## src/rtl/seg_pkg.sv

```systemverilog
// Shared constants, address field widths and scan FSM states for the
// segment display scan controller.
package seg_pkg;

    localparam int N_LANE = 8;
    localparam int N_COL  = 9;
    localparam int LANE_W = 3;
    localparam int COL_W  = 4;
    localparam int ADDR_W = COL_W + LANE_W;
    localparam int N_CELL = N_LANE * N_COL;

    typedef enum logic [1:0] {
        BLANK_PRE  = 2'd0,
        DRIVE      = 2'd1,
        BLANK_POST = 2'd2
    } scan_state_e;

    // One-hot column enable for a column index
    function automatic logic [N_COL-1:0] col_onehot(input logic [COL_W-1:0] col);
        logic [N_COL-1:0] one;
        one = {{(N_COL-1){1'b0}}, 1'b1};
        return one << col;
    endfunction

endpackage

```

## src/rtl/seg_frame_ram.sv

```systemverilog
// Double-buffered 72x8 frame store. Writes always go to the back buffer,
// the column read port always looks at the front buffer, and a single
// bank-select flop decides which physical buffer is which.
module seg_frame_ram
    import seg_pkg::*;
(
    input  logic                   clk,
    input  logic                   rst,
    input  logic                   we,
    input  logic [COL_W-1:0]       wcol,
    input  logic [LANE_W-1:0]      wlane,
    input  logic [7:0]             wdata,
    input  logic                   swap,
    input  logic [COL_W-1:0]       rcol,
    output logic [N_LANE*8-1:0]    rdata
);

    logic [7:0]        mem0 [N_CELL];
    logic [7:0]        mem1 [N_CELL];
    logic              front_sel;
    logic              wr_ok;
    logic [ADDR_W-1:0] widx;

    // {col, lane} is exactly col*8 + lane, so the address doubles as the index
    assign widx  = {wcol, wlane};
    assign wr_ok = we && (wcol < COL_W'(N_COL));

    // Back-buffer write; uses the pre-swap bank so a write in the swap cycle
    // lands in the buffer that is about to become visible
    always_ff @(posedge clk) begin
        if (wr_ok && front_sel) begin
            mem0[widx] <= wdata;
        end
        if (wr_ok && !front_sel) begin
            mem1[widx] <= wdata;
        end
    end

    // Bank select: buffer 0 is front after reset
    always_ff @(posedge clk or posedge rst) begin
        if (rst) begin
            front_sel <= 1'b0;
        end else if (swap) begin
            front_sel <= ~front_sel;
        end
    end

    // Read all eight lanes of the requested column from the front buffer
    always_comb begin
        rdata = '0;
        for (int l = 0; l < N_LANE; l++) begin
            rdata[l*8 +: 8] = front_sel ? mem1[{rcol, LANE_W'(l)}]
                                        : mem0[{rcol, LANE_W'(l)}];
        end
    end

endmodule

```

## src/rtl/seg_scan_ctrl.sv

```systemverilog
// Time-multiplexed scan controller for the 8-lane x 9-column segment display.
// Prescaler, slot timing, column FSM and frame-boundary swap logic.
//
// state      | meaning
// -----------+-------------------------------------------------------------
// BLANK_PRE  | dead time at slot start, all pins low
// DRIVE      | column enabled, lane bytes of the front buffer on the pins
// BLANK_POST | remainder of the slot after the on-time expired, pins low
module seg_scan_ctrl
    import seg_pkg::*;
#(
    parameter int CLK_DIV    = 1000,
    parameter int SLOT_TICKS = 16,
    parameter int DEAD_TICKS = 2
)(
    input  logic        CLK,
    input  logic        RST,
    input  logic        WE,
    input  logic [6:0]  WADDR,
    input  logic [7:0]  WDATA,
    input  logic [3:0]  BRIGHT,
    input  logic        SWAP_REQ,
    output logic        SWAP_PEND,
    output logic        FRAME,
    output logic [7:0]  SEG_A,
    output logic [7:0]  SEG_B,
    output logic [7:0]  SEG_C,
    output logic [7:0]  SEG_D,
    output logic [7:0]  SEG_E,
    output logic [7:0]  SEG_F,
    output logic [7:0]  SEG_G,
    output logic [7:0]  SEG_H,
    output logic [8:0]  SEG_SEL
);

    localparam int DIV_W  = (CLK_DIV > 1) ? $clog2(CLK_DIV) : 1;
    localparam int TICK_W = $clog2(SLOT_TICKS);
    localparam int ON_MAX = SLOT_TICKS - DEAD_TICKS;

    logic [DIV_W-1:0]        div_q;
    logic [TICK_W-1:0]       tcnt_q;
    logic [TICK_W-1:0]       dcnt_q;
    logic [TICK_W-1:0]       on_q;
    logic [TICK_W-1:0]       on_clamp;
    logic [TICK_W-1:0]       on_eff;
    logic [COL_W-1:0]        col_q;
    scan_state_e             state_q;
    logic [N_COL-1:0]        sel_q;
    logic [N_LANE*8-1:0]     seg_q;
    logic [N_LANE*8-1:0]     col_data;
    logic                    frame_q;
    logic                    pend_q;
    logic                    tick;
    logic                    slot_start;
    logic                    slot_end;
    logic                    boundary;
    logic                    swap;

    assign tick       = (div_q == DIV_W'(CLK_DIV - 1));
    assign slot_start = (tcnt_q == '0) && (div_q == '0);
    assign slot_end   = tick && (tcnt_q == TICK_W'(SLOT_TICKS - 1));
    assign boundary   = slot_end && (col_q == COL_W'(N_COL - 1));
    assign swap       = boundary && pend_q;

    // On-time never exceeds the non-dead part of the slot
    assign on_clamp = (int'(BRIGHT) > ON_MAX) ? TICK_W'(ON_MAX) : TICK_W'(BRIGHT);
    // With CLK_DIV=1 the slot-start cycle can also be the DRIVE decision tick
    assign on_eff   = slot_start ? on_clamp : on_q;

    seg_frame_ram u_ram (
        .clk   (CLK),
        .rst   (RST),
        .we    (WE),
        .wcol  (WADDR[6:3]),
        .wlane (WADDR[2:0]),
        .wdata (WDATA),
        .swap  (swap),
        .rcol  (col_q),
        .rdata (col_data)
    );

    // Prescaler and tick-within-slot counter
    always_ff @(posedge CLK or posedge RST) begin
        if (RST) begin
            div_q  <= '0;
            tcnt_q <= '0;
        end else if (tick) begin
            div_q  <= '0;
            tcnt_q <= slot_end ? '0 : tcnt_q + TICK_W'(1);
        end else begin
            div_q  <= div_q + DIV_W'(1);
        end
    end

    // Brightness latched once per slot so mid-slot changes wait a slot
    always_ff @(posedge CLK or posedge RST) begin
        if (RST) begin
            on_q <= '0;
        end else if (slot_start) begin
            on_q <= on_clamp;
        end
    end

    // Column FSM with registered pin outputs; pins only ever go through zero
    always_ff @(posedge CLK or posedge RST) begin
        if (RST) begin
            state_q <= BLANK_PRE;
            col_q   <= '0;
            dcnt_q  <= '0;
            sel_q   <= '0;
            seg_q   <= '0;
            frame_q <= 1'b0;
        end else begin
            frame_q <= 1'b0;
            if (slot_end) begin
                col_q   <= (col_q == COL_W'(N_COL - 1)) ? '0 : col_q + COL_W'(1);
                frame_q <= (col_q == COL_W'(N_COL - 1));
            end
            if (tick) begin
                case (state_q)
                    BLANK_PRE: begin
                        if (tcnt_q == TICK_W'(DEAD_TICKS - 1)) begin
                            if (on_eff != '0) begin
                                state_q <= DRIVE;
                                dcnt_q  <= on_eff - TICK_W'(1);
                                sel_q   <= col_onehot(col_q);
                                seg_q   <= col_data;
                            end else begin
                                state_q <= BLANK_POST;
                            end
                        end
                    end
                    DRIVE: begin
                        if (slot_end) begin
                            state_q <= BLANK_PRE;
                            sel_q   <= '0;
                            seg_q   <= '0;
                        end else if (dcnt_q == '0) begin
                            state_q <= BLANK_POST;
                            sel_q   <= '0;
                            seg_q   <= '0;
                        end else begin
                            dcnt_q  <= dcnt_q - TICK_W'(1);
                        end
                    end
                    BLANK_POST: begin
                        if (slot_end) begin
                            state_q <= BLANK_PRE;
                        end
                    end
                    default: begin
                        state_q <= BLANK_PRE;
                        sel_q   <= '0;
                        seg_q   <= '0;
                    end
                endcase
            end
        end
    end

    // Swap request: a request landing on the boundary itself waits a frame
    always_ff @(posedge CLK or posedge RST) begin
        if (RST) begin
            pend_q <= 1'b0;
        end else if (swap) begin
            pend_q <= SWAP_REQ;
        end else if (SWAP_REQ) begin
            pend_q <= 1'b1;
        end
    end

    assign SWAP_PEND = pend_q;
    assign FRAME     = frame_q;
    assign SEG_SEL   = sel_q;
    assign SEG_A     = seg_q[7:0];
    assign SEG_B     = seg_q[15:8];
    assign SEG_C     = seg_q[23:16];
    assign SEG_D     = seg_q[31:24];
    assign SEG_E     = seg_q[39:32];
    assign SEG_F     = seg_q[47:40];
    assign SEG_G     = seg_q[55:48];
    assign SEG_H     = seg_q[63:56];

endmodule

```

## config.mk

```make
export PLATFORM = asap7
export DESIGN_NAME = seg_scan_ctrl
export DESIGN_NICKNAME = d
export VERILOG_FILES = /design/src/rtl/seg_pkg.sv /design/src/rtl/seg_frame_ram.sv /design/src/rtl/seg_scan_ctrl.sv
export SDC_FILE = /design/constraint.sdc
export NUM_CORES = 1
export LEC_CHECK = 0
export CAP_MARGIN = 5
export CORE_ASPECT_RATIO = 1.4
export CORE_MARGIN = 2
export CORE_UTILIZATION = 57
export CORNER = WC
export DETAILED_ROUTE_END_ITERATION = 10
export DONT_BUFFER_PORTS = 1
export PLACE_DENSITY = 0.85
export SYNTH_ARGS = -nofsm -noshare
export SYNTH_HDL_FRONTEND = slang
export SYNTH_HIERARCHICAL = 1
export SYNTH_MINIMUM_KEEP_SIZE = 0
export SYNTH_SLANG_ARGS = --single-unit
```

## constraint.sdc

```tcl
# times in ps, capacitances in fF
create_clock -name CLK -period 550 [get_ports CLK]
set_input_delay 27.5 -clock CLK [delete_from_list [all_inputs] [get_ports CLK]]
set_output_delay 27.5 -clock CLK [all_outputs]
set_load 3 [all_outputs]
```

-- Yosys cells after proc, flatten, opt, wreduce, memory -nomap -nowiden
Memory sizes are Yosys's and may differ from the RTL's.
Index checks and enable logic that the tools add are counted.
W data, S select, Z words.
- register bits: 104
- latch bits: 0
- RAM bits: 1152
- bits in read-only memories: 0
- input port bits: 23
- output and inout bits: 75
- word-level logic and storage cells: 94
- memories kept: 2
- memories (name ; depth ; bits a word ; read ports ; clocked after memory_dff ; write ports ; RTL line ; source):
    u_ram.mem0 ; 72 ; 8 ; 8 ; 0 ; 1 ; seg_frame_ram.sv:18 ; logic [7:0] mem0 [N_CELL];
    u_ram.mem1 ; 72 ; 8 ; 8 ; 0 ; 1 ; seg_frame_ram.sv:19 ; logic [7:0] mem1 [N_CELL];
- $add $sub $neg: 5
- $mul: 0
- divide/modulo/power cells: 0
- $lt $le $gt $ge: 2
- equality and inequality tests: 12
- shift operators: 1
- muxes and demuxes: 41
- bitwise logic cells: 2
- reduce and logical (&&, ||, !) cells: 18
- operators by type and width (kind ; count):
    $mux W64 ; 4
    $pmux W64 S3 ; 1
    $mux W8 ; 8
    $mux W9 ; 4
    $mux W4 ; 8
    $pmux W9 S3 ; 1
    $add A10 B1 Y10 const B ; 1
    $eq A10 B10 Y1 const B ; 1
    $logic_not A10 Y1 ; 1
    $mux W10 ; 1
    $mux W2 ; 5
    $ne A2 B2 Y1 const B ; 5
    $shl A1 B4 Y9 const A ; 1
    $add A4 B1 Y4 const B ; 2
    $eq A4 B4 Y1 const B ; 2
    $logic_not A4 Y1 ; 2
    $pmux W4 S2 ; 1
    $sub A4 B1 Y4 const B ; 2
    $logic_and A1 B1 Y1 ; 7
    $mux W1 ; 7
    $pmux W2 S3 ; 1
    $reduce_and A6 Y1 ; 1
    $reduce_and A5 Y1 ; 1
    $eq A4 B1 Y1 const B ; 1
    other kinds (11) ; 13

-- Longest topological paths before layout
Gate-level depths: netlist of run 1.
- depth after elaboration: 7
- depth in mapped cells: 12
- mapped depth without buffers: 7

-- By module
The synthesis of run 1 kept the hierarchy.
- by module, submodules not included (module ; instances ; cells an instance ; area an instance (sq um) ; seq. area each (sq um)):
    seg_frame_ram ; 1 ; 6096 ; 784.419 ; 336.302
    seg_scan_ctrl ; 1 ; 498 ; 74.008 ; 39.045

-- Least setup slack after synthesis of run 1
OpenSTA, ideal clock, no wires.
- kind: register to register
- start point: reg col_q[0]
- end point: reg seg_q[19]
- library setup time: 11.9 ps
- arrival: 559.8 ps
- data required time: 538.1 ps
- slack: -21.8 ps
- stages on the path, launching flop included: 12
- path through: DFFASRHQNx1 -> BUFx2 -> INVx1 -> BUFx6f -> BUFx3 -> BUFx2 -> NAND2x1 -> OA211x2 -> OR4x1 -> AO32x1 -> BUFx2 -> AO21x2
- longest elaborated chain between the ends: 5
- elaborated cells between the ends (all ways): 6
- classes of those cells: mux (4); memory (2)
- ends and longest elaborated chain (item ; RTL line ; source):
    start: declaration ; seg_scan_ctrl.sv:46 ; logic [COL_W-1:0] col_q;
    start signal: assignment ; seg_scan_ctrl.sv:116 ; col_q <= (col_q == COL_W'(N_COL - 1)) ? '0 : col_q + COL_W'(1);
    $mem_v2 Z72 W8, on equally long branches ; -- ;
    $mux W8 * ; seg_frame_ram.sv:52 ; rdata[l*8 +: 8] = front_sel ? mem1[{rcol, LANE_W'(l)}]
    via col_data[19] ; seg_scan_ctrl.sv:50 ; logic [N_LANE*8-1:0] col_data;
    $mux W64 * ; seg_scan_ctrl.sv:123 ; if (on_eff != '0) begin
    $mux W64 * ; seg_scan_ctrl.sv:122 ; if (tcnt_q == TICK_W'(DEAD_TICKS - 1)) begin
    $pmux W64 S3 * ; seg_scan_ctrl.sv:120 ; case (state_q)
    end signal: assignment ; seg_scan_ctrl.sv:127 ; seg_q <= col_data;
    end: declaration ; seg_scan_ctrl.sv:49 ; logic [N_LANE*8-1:0] seg_q;
Mark *: on every way through the listed nets, which the timed path passes. The rest lies on a longest branch. The select of a mux whose other input is x is not followed.
A chain may end at the register's enable or synchronous reset.

-- Worst setup path in the final report of run 1
- start point: reg tcnt_q[1]
- end point: reg seg_q[63]
- longest elaborated chain between the ends: 6
- elaborated cells between the ends (all ways): 13
- classes of those cells: eq/ne (5); mux (3); reduce/logical (5)
- ends and longest elaborated chain (item ; RTL line ; source):
    start: declaration ; seg_scan_ctrl.sv:41 ; logic [TICK_W-1:0] tcnt_q;
    start signal: assignment ; seg_scan_ctrl.sv:89 ; tcnt_q <= slot_end ? '0 : tcnt_q + TICK_W'(1);
    $logic_not A4 Y1 ; seg_scan_ctrl.sv:60 ; assign slot_start = (tcnt_q == '0) && (div_q == '0);
    $logic_and A1 B1 Y1 ; seg_scan_ctrl.sv:60 ;
    $mux W4 ; -- ;
    $reduce_bool A4 Y1 ; seg_scan_ctrl.sv:123 ;
    $ne A2 B2 Y1 (no source line) ; -- ;
    $reduce_and A5 Y1 (no source line) ; -- ;
Several ways; a longest one is shown, not always the timed one.

==> results of run 1 <==
==> synthesized netlist by cell type, drive strengths merged (63+ instances only) <==
| master | number |
|---|---|
| OA21 | 857 |
| BUF | 651 |
| NAND2 | 1097 |
| AND3 | 155 |
| AO21 | 735 |
| OA211 | 298 |
| OR2 | 63 |
| INV | 401 |
| DFFHQN | 1152 |
| DFFASRHQN | 104 |
| AND2 | 245 |
| NOR2 | 419 |
| OR4 | 87 |
==> worst max-delay path: cells and delay by family (launching register included) <==
kind / cells / cell delay (ps)
compound gates: 2 / 78
buf+inv: 2 / 93
simple gates: 5 / 264
flops: 1 / 98
==> per-layer routing <==
metal	vias to the layer above	wire [um]	share of wire [%]	GRT usage (%)
M3	3962	10500	54	28.1
M4	323	2340	12	2.40
M7	-	0	0	0
M6	0	3	0.015	0
M5	2	529	2.7	2.45
M2	31300	6210	32	26.1
M1	21400	-	-	-
==> cell families (layout without fill, tap and decap cells) <==
group	after synthesis	in the layout	share of synthesized area (%)
AO/OA/AOI/OAI	2141	2141	25.7
XOR/XNOR	11	11	0.206
buffers and inverters	1052	817	8.33
flip-flops	1256	1256	43.7
other	2	104	0.0102
AND/OR/NAND/NOR	2132	2132	22.1
==> layout make-up <==
class                   count  area (um2)
clock buffers             104        34.0
clock inverters            11        1.04
fillers                  6739         599
inverters                 401        18.0
multi-input cells        4284         412
flip-flops and latches   1256         375
well taps                 423        12.3
tie cells                 104        4.55
repair buffers            300        36.8
repair inverters            1      0.0875
==> worst max path at each step <==
stage	slack [ps]	from	depth (start not counted)	end
after CTS	-7	tcnt_q[3]	9	seg_q[56]
after floorplan	-13	tcnt_q[0]	10	SEG_SEL[3]
after detailed placement	-5	tcnt_q[1]	9	seg_q[31]
after global routing	-17	tcnt_q[1]	9	seg_q[63]
final	-14	tcnt_q[1]	9	seg_q[63]
after global placement	-6	col_q[0]	8	seg_q[38]
==> state kept, by name, indices dropped and copies added (netlist names) <==
register and cells:
u_ram/mem0 576, state_q 2, SEG_SEL 9, col_q 4, dcnt_q 4, on_q 4
SWAP_PEND 1, u_ram/front_sel 1, FRAME 1, tcnt_q 4, div_q 10, u_ram/mem1 576
seg_q 64
==> repair_timing <==
| action | CTS | global route |
|---|---|---|
| hold buffers | 41 | 19 |
| setup endpoints to repair | 51 | 100 |
| gates cloned | 1 | 1 |
| endpoints found under the hold margin | 1234 | 194 |
| pin swaps | 0 | 2 |
| setup buffers | 6 | 11 |
==> metrics by stage <==
step | setup WS (ps) | util [%] | instances | power, uW
6_report | -14.3 | 59.9 | 6884 | 4420
5_1_grt | -16.8 | 59.9 | 6884 | 4500
4_1_cts | -6.77 | 59.1 | 6835 | 4400
3_5_place_dp | -5.01 | 56.4 | 6672 | 2620
3_3_place_gp | -5.97 | 56.4 | 6672 | 2610
2_1_floorplan | -12.9 | - | 6696 | 2630
==> power by group through the flow <==
stage               Sequential (uW)  Clock, uW  Combinational, uW
CTS                            2290       1810                302
global placement               2360          0                255
global route                   2300       1860                335
floorplan                      2350          0                273
detailed placement             2360          0                258
finish                         2290       1810                321
==> impl_metrics.ini, run 1 <==
[run_status]
status = finished with violations
violations = negative setup slack

[routing]
drc = 0
avgRoutedWirePerCell_um = 2.85
vias = 57100
drt_iter0_drc = 1406
antenna_left = 0
via_per_inst = 8.29
finalWirelength_mm = 19.6
drtPass1Iterations = 4

[die]
die_h_um = 49.9
num_rows = 169
num_io_pins = 98
die_w_um = 36.8
core_area_um2 = 1490
dieArea_um2 = 1840
initial_core_util_pct = 57.5

[sta]
fin_skew_ps = 15.2
setup_viol = 45
maxSlewHeadroom_pct = 24.3
final_max_slew_viol_count = 0
fin_crit_ps = 564
setup_ws_ps = -14.3
max_freq_mhz = 1770
rsz0062_at_grt = true
fin_tns_setup_ps = -316
finalCritPeriodShare_pct = 103
finalHoldViolCount = 0
worst_pin_slew_ps = 242
worst_hold_slack_ps = 5.05

[setup_path]
cp.required_ps = 661
reg2reg_from = tcnt_q[1]
r2r_end = seg_q[63]
crit_fanout = 9
startpoint_type = flop
reg2reg_depth = 9
slowest_delay_ps = 98
reg2reg_slack_ps = -14
critPathCaptureType = flop
crit_chain = OR4x1, OR5x1, AND3x1, OR3x2, AOI21x1, BUFx10, BUFx6f, NOR2x1, AO21x2
crit_slowest_cell = DFFASRHQNx1
critPathArrivalTime_ps = 675
crit_type = reg -> reg

[cells_and_area]
diodes = 0
syn_to_final_growth_pct = 4.16
layout_common_cells = 1152 x DFFHQNx1, 1093 x NAND2x1, 857 x OA21x2, 684 x AO21x1, 398 x NOR2x1
final_common_cell = DFFHQNx1
nNetsFinal = 6437
drive_gt1_share_pct = 30.7
fin_area_um2 = 894

[clock_tree]
path_clk_slew_ps = 22
root_buffer = BUFx16f
cts_tree = built
cts_buffer_depth = 3
numCtsBuffers = 66
clkLatencyLatePin_ps = 129
cts_sinks = 1256
cts.htree.levels = 3

[place]
postPlaceCellArea_um2 = 843
gp_congestion = 0.593
io_buffers = 0
dp_hpwl_mm = 12.2

[hold_path]
hold-path-endpoint = u_ram/mem1[6][1]
hp-start = WDATA[1]
holdCritPathClass = in -> reg
worstHoldPathCells = 3

[pwr]
power_frac_clock_pct = 40.9
seqPwrFrac_pct = 51.8
swShare_pct = 21.2
power.internal_uw = 3480
combPwrFrac_pct = 7.3
ir_worst_vdd_mv = 6.09
power_density_nw_per_um2 = 4950
p_sw_uw = 937
power.leakage_uw = 12.5

[yosys]
yosysTopAreaCellShare_pct = 39.1
seq_area_frac_synth_pct = 43.7
yosysWarnings = 33
async_flop_share_pct = 8.28
avgSynthCellArea_um2 = 0.130
syn_area_um2 = 858
yosysUniqueCellTypes = 40
syn_inst = 6594
ys_ff_latch = 1256
synthTopCellsByArea = DFFHQNx1 39%, NAND2x1 11%, OA21x2 10%
synthFlopType = DFFHQNx1
yosys.area.top_type = DFFHQNx1

[global_route]
grt_max_degree = 145
grt_pass1_vias = 50600
grt_pass1_wl_mm = 28.9
overflow = 0
grtUsageTotal_pct = 12.3

[flow_run]
drv_cap = 0
(Power assumes the default switching activity.)
==> run 2: changes to the inputs <==
--- a/config.mk
+++ b/config.mk
@@ -8,11 +8,13 @@
 export CAP_MARGIN = 5
 export CORE_ASPECT_RATIO = 1.4
 export CORE_MARGIN = 2
-export CORE_UTILIZATION = 57
+export CORE_UTILIZATION = 64
 export CORNER = WC
 export DETAILED_ROUTE_END_ITERATION = 10
 export DONT_BUFFER_PORTS = 1
-export PLACE_DENSITY = 0.85
+export PLACE_DENSITY = 0.89
+export REMOVE_ABC_BUFFERS = 1
+export SETUP_SLACK_MARGIN = 5.0
 export SYNTH_ARGS = -nofsm -noshare
 export SYNTH_HDL_FRONTEND = slang
 export SYNTH_HIERARCHICAL = 1
==> constraint.sdc (replaced) <==
# times in ps, capacitances in fF
create_clock -name CLK -period 600 [get_ports CLK]
set_input_delay 30 -clock CLK [delete_from_list [all_inputs] [get_ports CLK]]
set_output_delay 30 -clock CLK [all_outputs]
set_load 3 [all_outputs]
==> run 2 against run 1 <==
Net effect:
- the flow now finishes without violations
- core utilization grew 7.0 points
- worst hold slack gained 2.8 ps
- die area shrank 9.9%
- sequential share of layout area increased by 0.36 points
- critical path type unchanged
- total power fell by 8.4%
- highest routed layer is now M7
- final cell count shrank 1.1%
- sequential power down 8%
- sequential cell count stayed put
- clock power decreased by 9%
- clock-buffer cell count decreased by 11
==> impl_metrics.ini, run 2 (synthesized netlist as in run 1, its figures left out) <==
[place]
gp_congestion = 0.585
postPlaceCellArea_um2 = 838
placedCellCount = 6604
io_buffers = 0
dp_hpwl_mm = 11.0

[sta]
fin_skew_ps = 14.7
finalHoldViolCount = 0
final_max_slew_viol_count = 0
rsz0062_at_grt = false
setup_viol = 0
finalCritPeriodShare_pct = 96.8
worst_hold_slack_ps = 7.90
maxSlewHeadroom_pct = 9.90
fin_crit_ps = 581
max_freq_mhz = 1720
worst_pin_slew_ps = 288

[pwr]
power_density_nw_per_um2 = 4570
power_frac_clock_pct = 40.8
swShare_pct = 21.2
combPwrFrac_pct = 7.3
seqPwrFrac_pct = 51.9
ir_worst_vdd_mv = 2.78
p_sw_uw = 861
power.internal_uw = 3180
power.leakage_uw = 12.2

[clock_tree]
cts_sinks = 1256
root_buffer = BUFx16f
clkLatencyLatePin_ps = 135
path_clk_slew_ps = 24
cts_buffer_depth = 3
numCtsBuffers = 59
cts_tree = built
cts.htree.levels = 2

[routing]
avgRoutedWirePerCell_um = 2.73
via_per_inst = 8.40
drc = 0
wl_m3_mm = 9.66
wl_m2_mm = 6.11
vias = 57200
finalWirelength_mm = 18.6
drtPass1Iterations = 4
antenna_left = 0
dr_wl_m4_mm = 2.37
drt_iter0_drc = 1666

[setup_path]
critPathCapture = seg_q[28]
crit_fanout = 20
startpoint_type = flop
cp.required_ps = 696
crit_type = reg -> reg
reg2reg_slack_ps = 19
crit_cells = 8
critPathCaptureType = flop
crit_start = div_q[2]
crit_chain = OR3x1, OR5x1, AND3x1, OR3x2, INVx2, AND3x2, BUFx3, AO21x2
reg2reg_from = div_q[2]
reg2reg_depth = 8
crit_slowest_cell = DFFASRHQNx1
critPathArrivalTime_ps = 677
slowest_delay_ps = 107
critical_path.top_delay_family = simple AND/OR/NAND/NOR gates
crit_buf_inv = 2
r2r_end = seg_q[28]

[die]
initial_core_util_pct = 64.7
die_h_um = 47.3
num_rows = 159
die_w_um = 35.0
num_io_pins = 98
dieArea_um2 = 1650
core_area_um2 = 1330

[cells_and_area]
fin_area_um2 = 886
nNetsFinal = 6384
drive_gt1_share_pct = 30.1
final_common_cell = DFFHQNx1
layout_common_cells = 1152 x DFFHQNx1, 1097 x NAND2x1, 857 x OA21x2, 685 x AO21x1, 400 x NOR2x1
stdcell_count = 6809
syn_to_final_growth_pct = 3.26
diodes = 0
reg_top3 = u_ram/mem0: 576 flops, u_ram/mem1: 576 flops, seg_q: 64 flops

[global_route]
grtUsageTotal_pct = 12.8
overflow = 0
grt_pass1_vias = 50500
grt_max_degree = 145
grt_pass1_wl_mm = 27.8

[run_status]
status = finished, final reports clean

[hold_path]
holdCritPathClass = in -> reg

[flow_run]
drv_cap = 0
## run 2: power groups by stage
| stage | sequential, uW | combinational, uW | clock, uW |
|---|---|---|---|
| 2_1_floorplan | 2160 | 216 | 0 |
| 3_3_place_gp | 2160 | 232 | 0 |
| 3_5_place_dp | 2160 | 236 | 0 |
| 4_1_cts | 2100 | 278 | 1650 |
| 5_1_grt | 2110 | 307 | 1710 |
| 6_report | 2100 | 295 | 1650 |
## run 2: final cells by class
type,count,area [um2]
tap,398,11.6
fill,6048,440
timing repair buffer,255,30.0
clock buffer,93,33.2
multi-input combinational,4284,411
tie,104,4.55
inverter,401,18.0
sequential,1256,375
clock inverter,18,2.27
## run 2: worst min path at each step
stage / start / end / slack, ps / depth (start not counted)
finish: WDATA[4] / u_ram/mem1[31][4] / 8 / 3
detailed placement: RST / u_ram/front_sel / 13 / 1
global placement: RST / u_ram/front_sel / 13 / 1
floorplan: RST / u_ram/front_sel / 8 / 1
CTS: WADDR[0] / u_ram/mem1[33][3] / 0.2 / 4
global route: WDATA[4] / u_ram/mem1[31][4] / 4 / 3
## run 2: what timing repair did
item / CTS / global route
endpoints found under the hold margin: 1201 / 267
hold buffers: 52 / 23
setup buffers: 0 / 2
setup endpoints to repair: 0 / 31
## run 2: through the flow
step	total power [uW]	setup WS (ps)	TNS (ps)	utilization, %
4_1_cts	4030	15.2	0	66.2
6_report	4050	19.1	0	66.8
2_1_floorplan	2370	-6882	-558678	-
3_5_place_dp	2400	28.2	0	63.2
5_1_grt	4120	7.37	0	66.8
3_3_place_gp	2390	31.6	0	63.2
## run 2: worst reg2reg max path, stage by stage (launching register included)
cell and delay [ps]:
DFFASRHQNx1 107, OR3x1 70, OR5x1 81, AND3x1 29, OR3x2 64, INVx2 19
AND3x2 48, BUFx3 62, AO21x2 65
## run 2: layer usage
metal	global-route usage, %	share of wire (%)
M5	1.95	2.2
M4	2.41	13
M7	0	0.0054
M2	28.9	33
M3	28.4	52
M6	0	0.043
==> run 3: changes to the inputs <==
--- a/config.mk
+++ b/config.mk
@@ -5,8 +5,8 @@
 export SDC_FILE = /design/constraint.sdc
 export NUM_CORES = 1
 export LEC_CHECK = 0
+export ABC_AREA = 1
 export CAP_MARGIN = 5
-export CORE_ASPECT_RATIO = 1.4
 export CORE_MARGIN = 2
 export CORE_UTILIZATION = 64
 export CORNER = WC
==> run 3 against run 2 <==
Net effect:
- synthesized cell count up 28%
- die area up 22%
- sequential power down 5%
- final cell count up 30%
- critical endpoint is now seg_q[40]
- largest cell class unchanged
==> impl_metrics.ini, run 3 <==
[die]
initial_core_util_pct = 64.7
dieArea_um2 = 2010
die_w_um = 44.9
die_h_um = 44.9
num_io_pins = 98
core_area_um2 = 1650
num_rows = 150

[pwr]
power_density_nw_per_um2 = 3420
power_uw = 3790
power.leakage_uw = 14.2
ir_worst_vdd_mv = 2.37

[routing]
drtPass1Iterations = 6
drt_iter0_drc = 1442
avgRoutedWirePerCell_um = 2.77
via_per_inst = 8.16
wl_m3_mm = 12.2
finalWirelength_mm = 24.5
dr_wl_m4_mm = 3.74
highest_layer = M6
drc = 0
vias = 72200
wl_m2_mm = 8.05
antenna_left = 0

[yosys]
avgSynthCellArea_um2 = 0.126
yosys.area.top_type = DFFHQNx1
syn_area_um2 = 1070
synthFlopType = DFFHQNx1
synth_xor_area_share_pct = 0.165
synth.most_common_cell = OAI21x1
yosysUniqueCellTypes = 36
ys_ff_latch = 1256
async_flop_share_pct = 8.28
synth_common_cells = 2005 x OAI21x1, 1372 x INVx1, 1273 x NAND2x1, 1152 x DFFHQNx1, 466 x BUFx2
synthTopCellsByArea = DFFHQNx1 31%, OAI21x1 22%, NAND2x1 10%
syn_inst = 8470
synth_compound_area_share_pct = 31.0
synth_comb_area_leader = compound AO/OA/AOI/OAI gates
yosysWarnings = 33
yosysTopAreaCellShare_pct = 31.4
synth_simple_gate_area_share_pct = 23.3
yosys.area_share.adder_pct = 0
seq_area_frac_synth_pct = 35.1

[sta]
finalHoldViolCount = 0
final_max_slew_viol_count = 0
rsz0062_at_grt = false
fin_tns_setup_ps = 0
maxSlewHeadroom_pct = 6.57
finalCritPeriodShare_pct = 96.2
fin_crit_ps = 577
worst_hold_slack_ps = 1.06
fin_skew_ps = 15.6
setup_viol = 0
setup_ws_ps = 22.6
worst_pin_slew_ps = 299
max_freq_mhz = 1730

[clock_tree]
cts_buffer_depth = 3
cts.htree.levels = 3
root_buffer = BUFx8
postCtsSetupBuffers = 0
clkLatencyLatePin_ps = 153
numCtsBuffers = 71
path_clk_slew_ps = 24
cts_sinks = 1256
cts_tree = built

[cells_and_area]
drive_gt1_share_pct = 10.6
diodes = 0
layout_common_cells = 2005 x OAI21x1, 1355 x INVx1, 1271 x NAND2x1, 1152 x DFFHQNx1, 455 x NAND3x1
final_common_cell = OAI21x1
nNetsFinal = 8439
syn_to_final_growth_pct = 3.61
reg_top3 = u_ram/mem0: 576 flops, u_ram/mem1: 576 flops, seg_q: 64 flops

[setup_path]
critPathArrivalTime_ps = 680
cp.required_ps = 702
critPathCaptureType = flop
crit_chain = NAND2x1, NOR2x1, NAND2x1, BUFx2, OAI21x1, OAI21x1, NAND2x1, NOR2x1, AOI21x1, BUFx6f, BUFx2, OAI22x1
crit_fanout = 12
startpoint_type = flop
crit_slowest_cell = DFFASRHQNx1
slowest_delay_ps = 127
crit_path_frequent_cell = NAND2x1
crit_type = reg -> reg

[global_route]
grt_pass1_wl_mm = 36.7
overflow = 0
grt_max_degree = 66
grt_pass1_vias = 63900
grtUsageTotal_pct = 14.3

[run_status]
status = finished, final reports clean

[place]
dp_hpwl_mm = 16.5
gp_congestion = 0.602
io_buffers = 0
place_ws_ps = 30.4

[flow_run]
drv_cap = 0

[hold_path]
holdCritPathClass = in -> reg
==> run 3: changes by cell type in the layout (fill, tap and decap cells not counted), moves of 211 or more <==
cell | previous run | this run
OAI21x1 | 35 | 2005
INVx1 | 388 | 1355
OA21x2 | 857 | 130
AO21x1 | 685 | 62
NAND3x1 | 1 | 455
AOI21x1 | 39 | 427
OA211x2 | 298 | 0
AND2x2 | 245 | 34
==> run 3: final cells by class <==
type | count | area [um2]
clock inverter | 13 | 1.75
multi-input combinational | 5176 | 583
tap | 376 | 11.0
inverter | 1426 | 64.0
fill | 7534 | 545
sequential | 1256 | 375
clock buffer | 109 | 28.6
tie | 104 | 4.55
timing repair buffer | 381 | 40.5
==> run 3: final timing paths <==
kind	from	to	slack [ps]	cells past startpoint
hold / removal	WDATA[0]	u_ram/mem0[23][0]	1	3
max in group asynchronous	RST	seg_q[1]	484	7
hold reg to reg	seg_q[17]	seg_q[17]	84	1
setup reg to reg	div_q[5]	seg_q[40]	23	12
min in group asynchronous	RST	u_ram/front_sel	26	7
setup / recovery	div_q[5]	seg_q[40]	23	12
==> run 3: power by group <==
group	switching (uW)	total (uW)	internal, uW	leakage [uW]
sequential	29.3	2000	1970	3.13
combinational	212	306	83.9	10.5
clock	691	1480	788	0.630
total	932	3790	2840	14.2
==> run 3: layer usage <==
metal / GRT usage, % / up-vias
M1: - / 26700
M2: 34.0 / 39600
M3: 29.3 / 5493
M4: 4.00 / 360
M5: 2.18 / 2
M6: 0 / 0
M7: 0 / -
==> run 3: kinds of logic (layout without fill, tap and decap cells) <==
kind of cell / Yosys count / in the layout
AO/OA/AOI/OAI: 2800 / 2800
AND/OR/NAND/NOR: 2365 / 2365
buffers and inverters: 2036 / 1929
flip-flops: 1256 / 1256
XOR/XNOR: 11 / 11
other: 2 / 104
==> run 3: repair_timing <==
| item | in CTS | in global routing |
|---|---|---|
| hold endpoints to repair | 769 | 21 |
| endpoints found under the setup margin | 0 | 9 |
| hold buffers | 72 | 3 |
==> run 3: metrics by stage <==
stage / cell area [um2] / util (%) / cells
floorplan: 1030 / - / 7962
global placement: 1070 / 64.5 / 8633
detailed placement: 1070 / 64.5 / 8633
CTS: 1100 / 66.7 / 8827
global route: 1110 / 67.0 / 8841
finish: 1110 / 67.0 / 8841
==> run 3: worst max-delay path: cells and delay by family (launching register included) <==
family	cells	cell delay (ps)
AND/OR/NAND/NOR	5	147
buffers and inverters	3	145
flip-flops	1	127
AO/OA/AOI/OAI	4	102
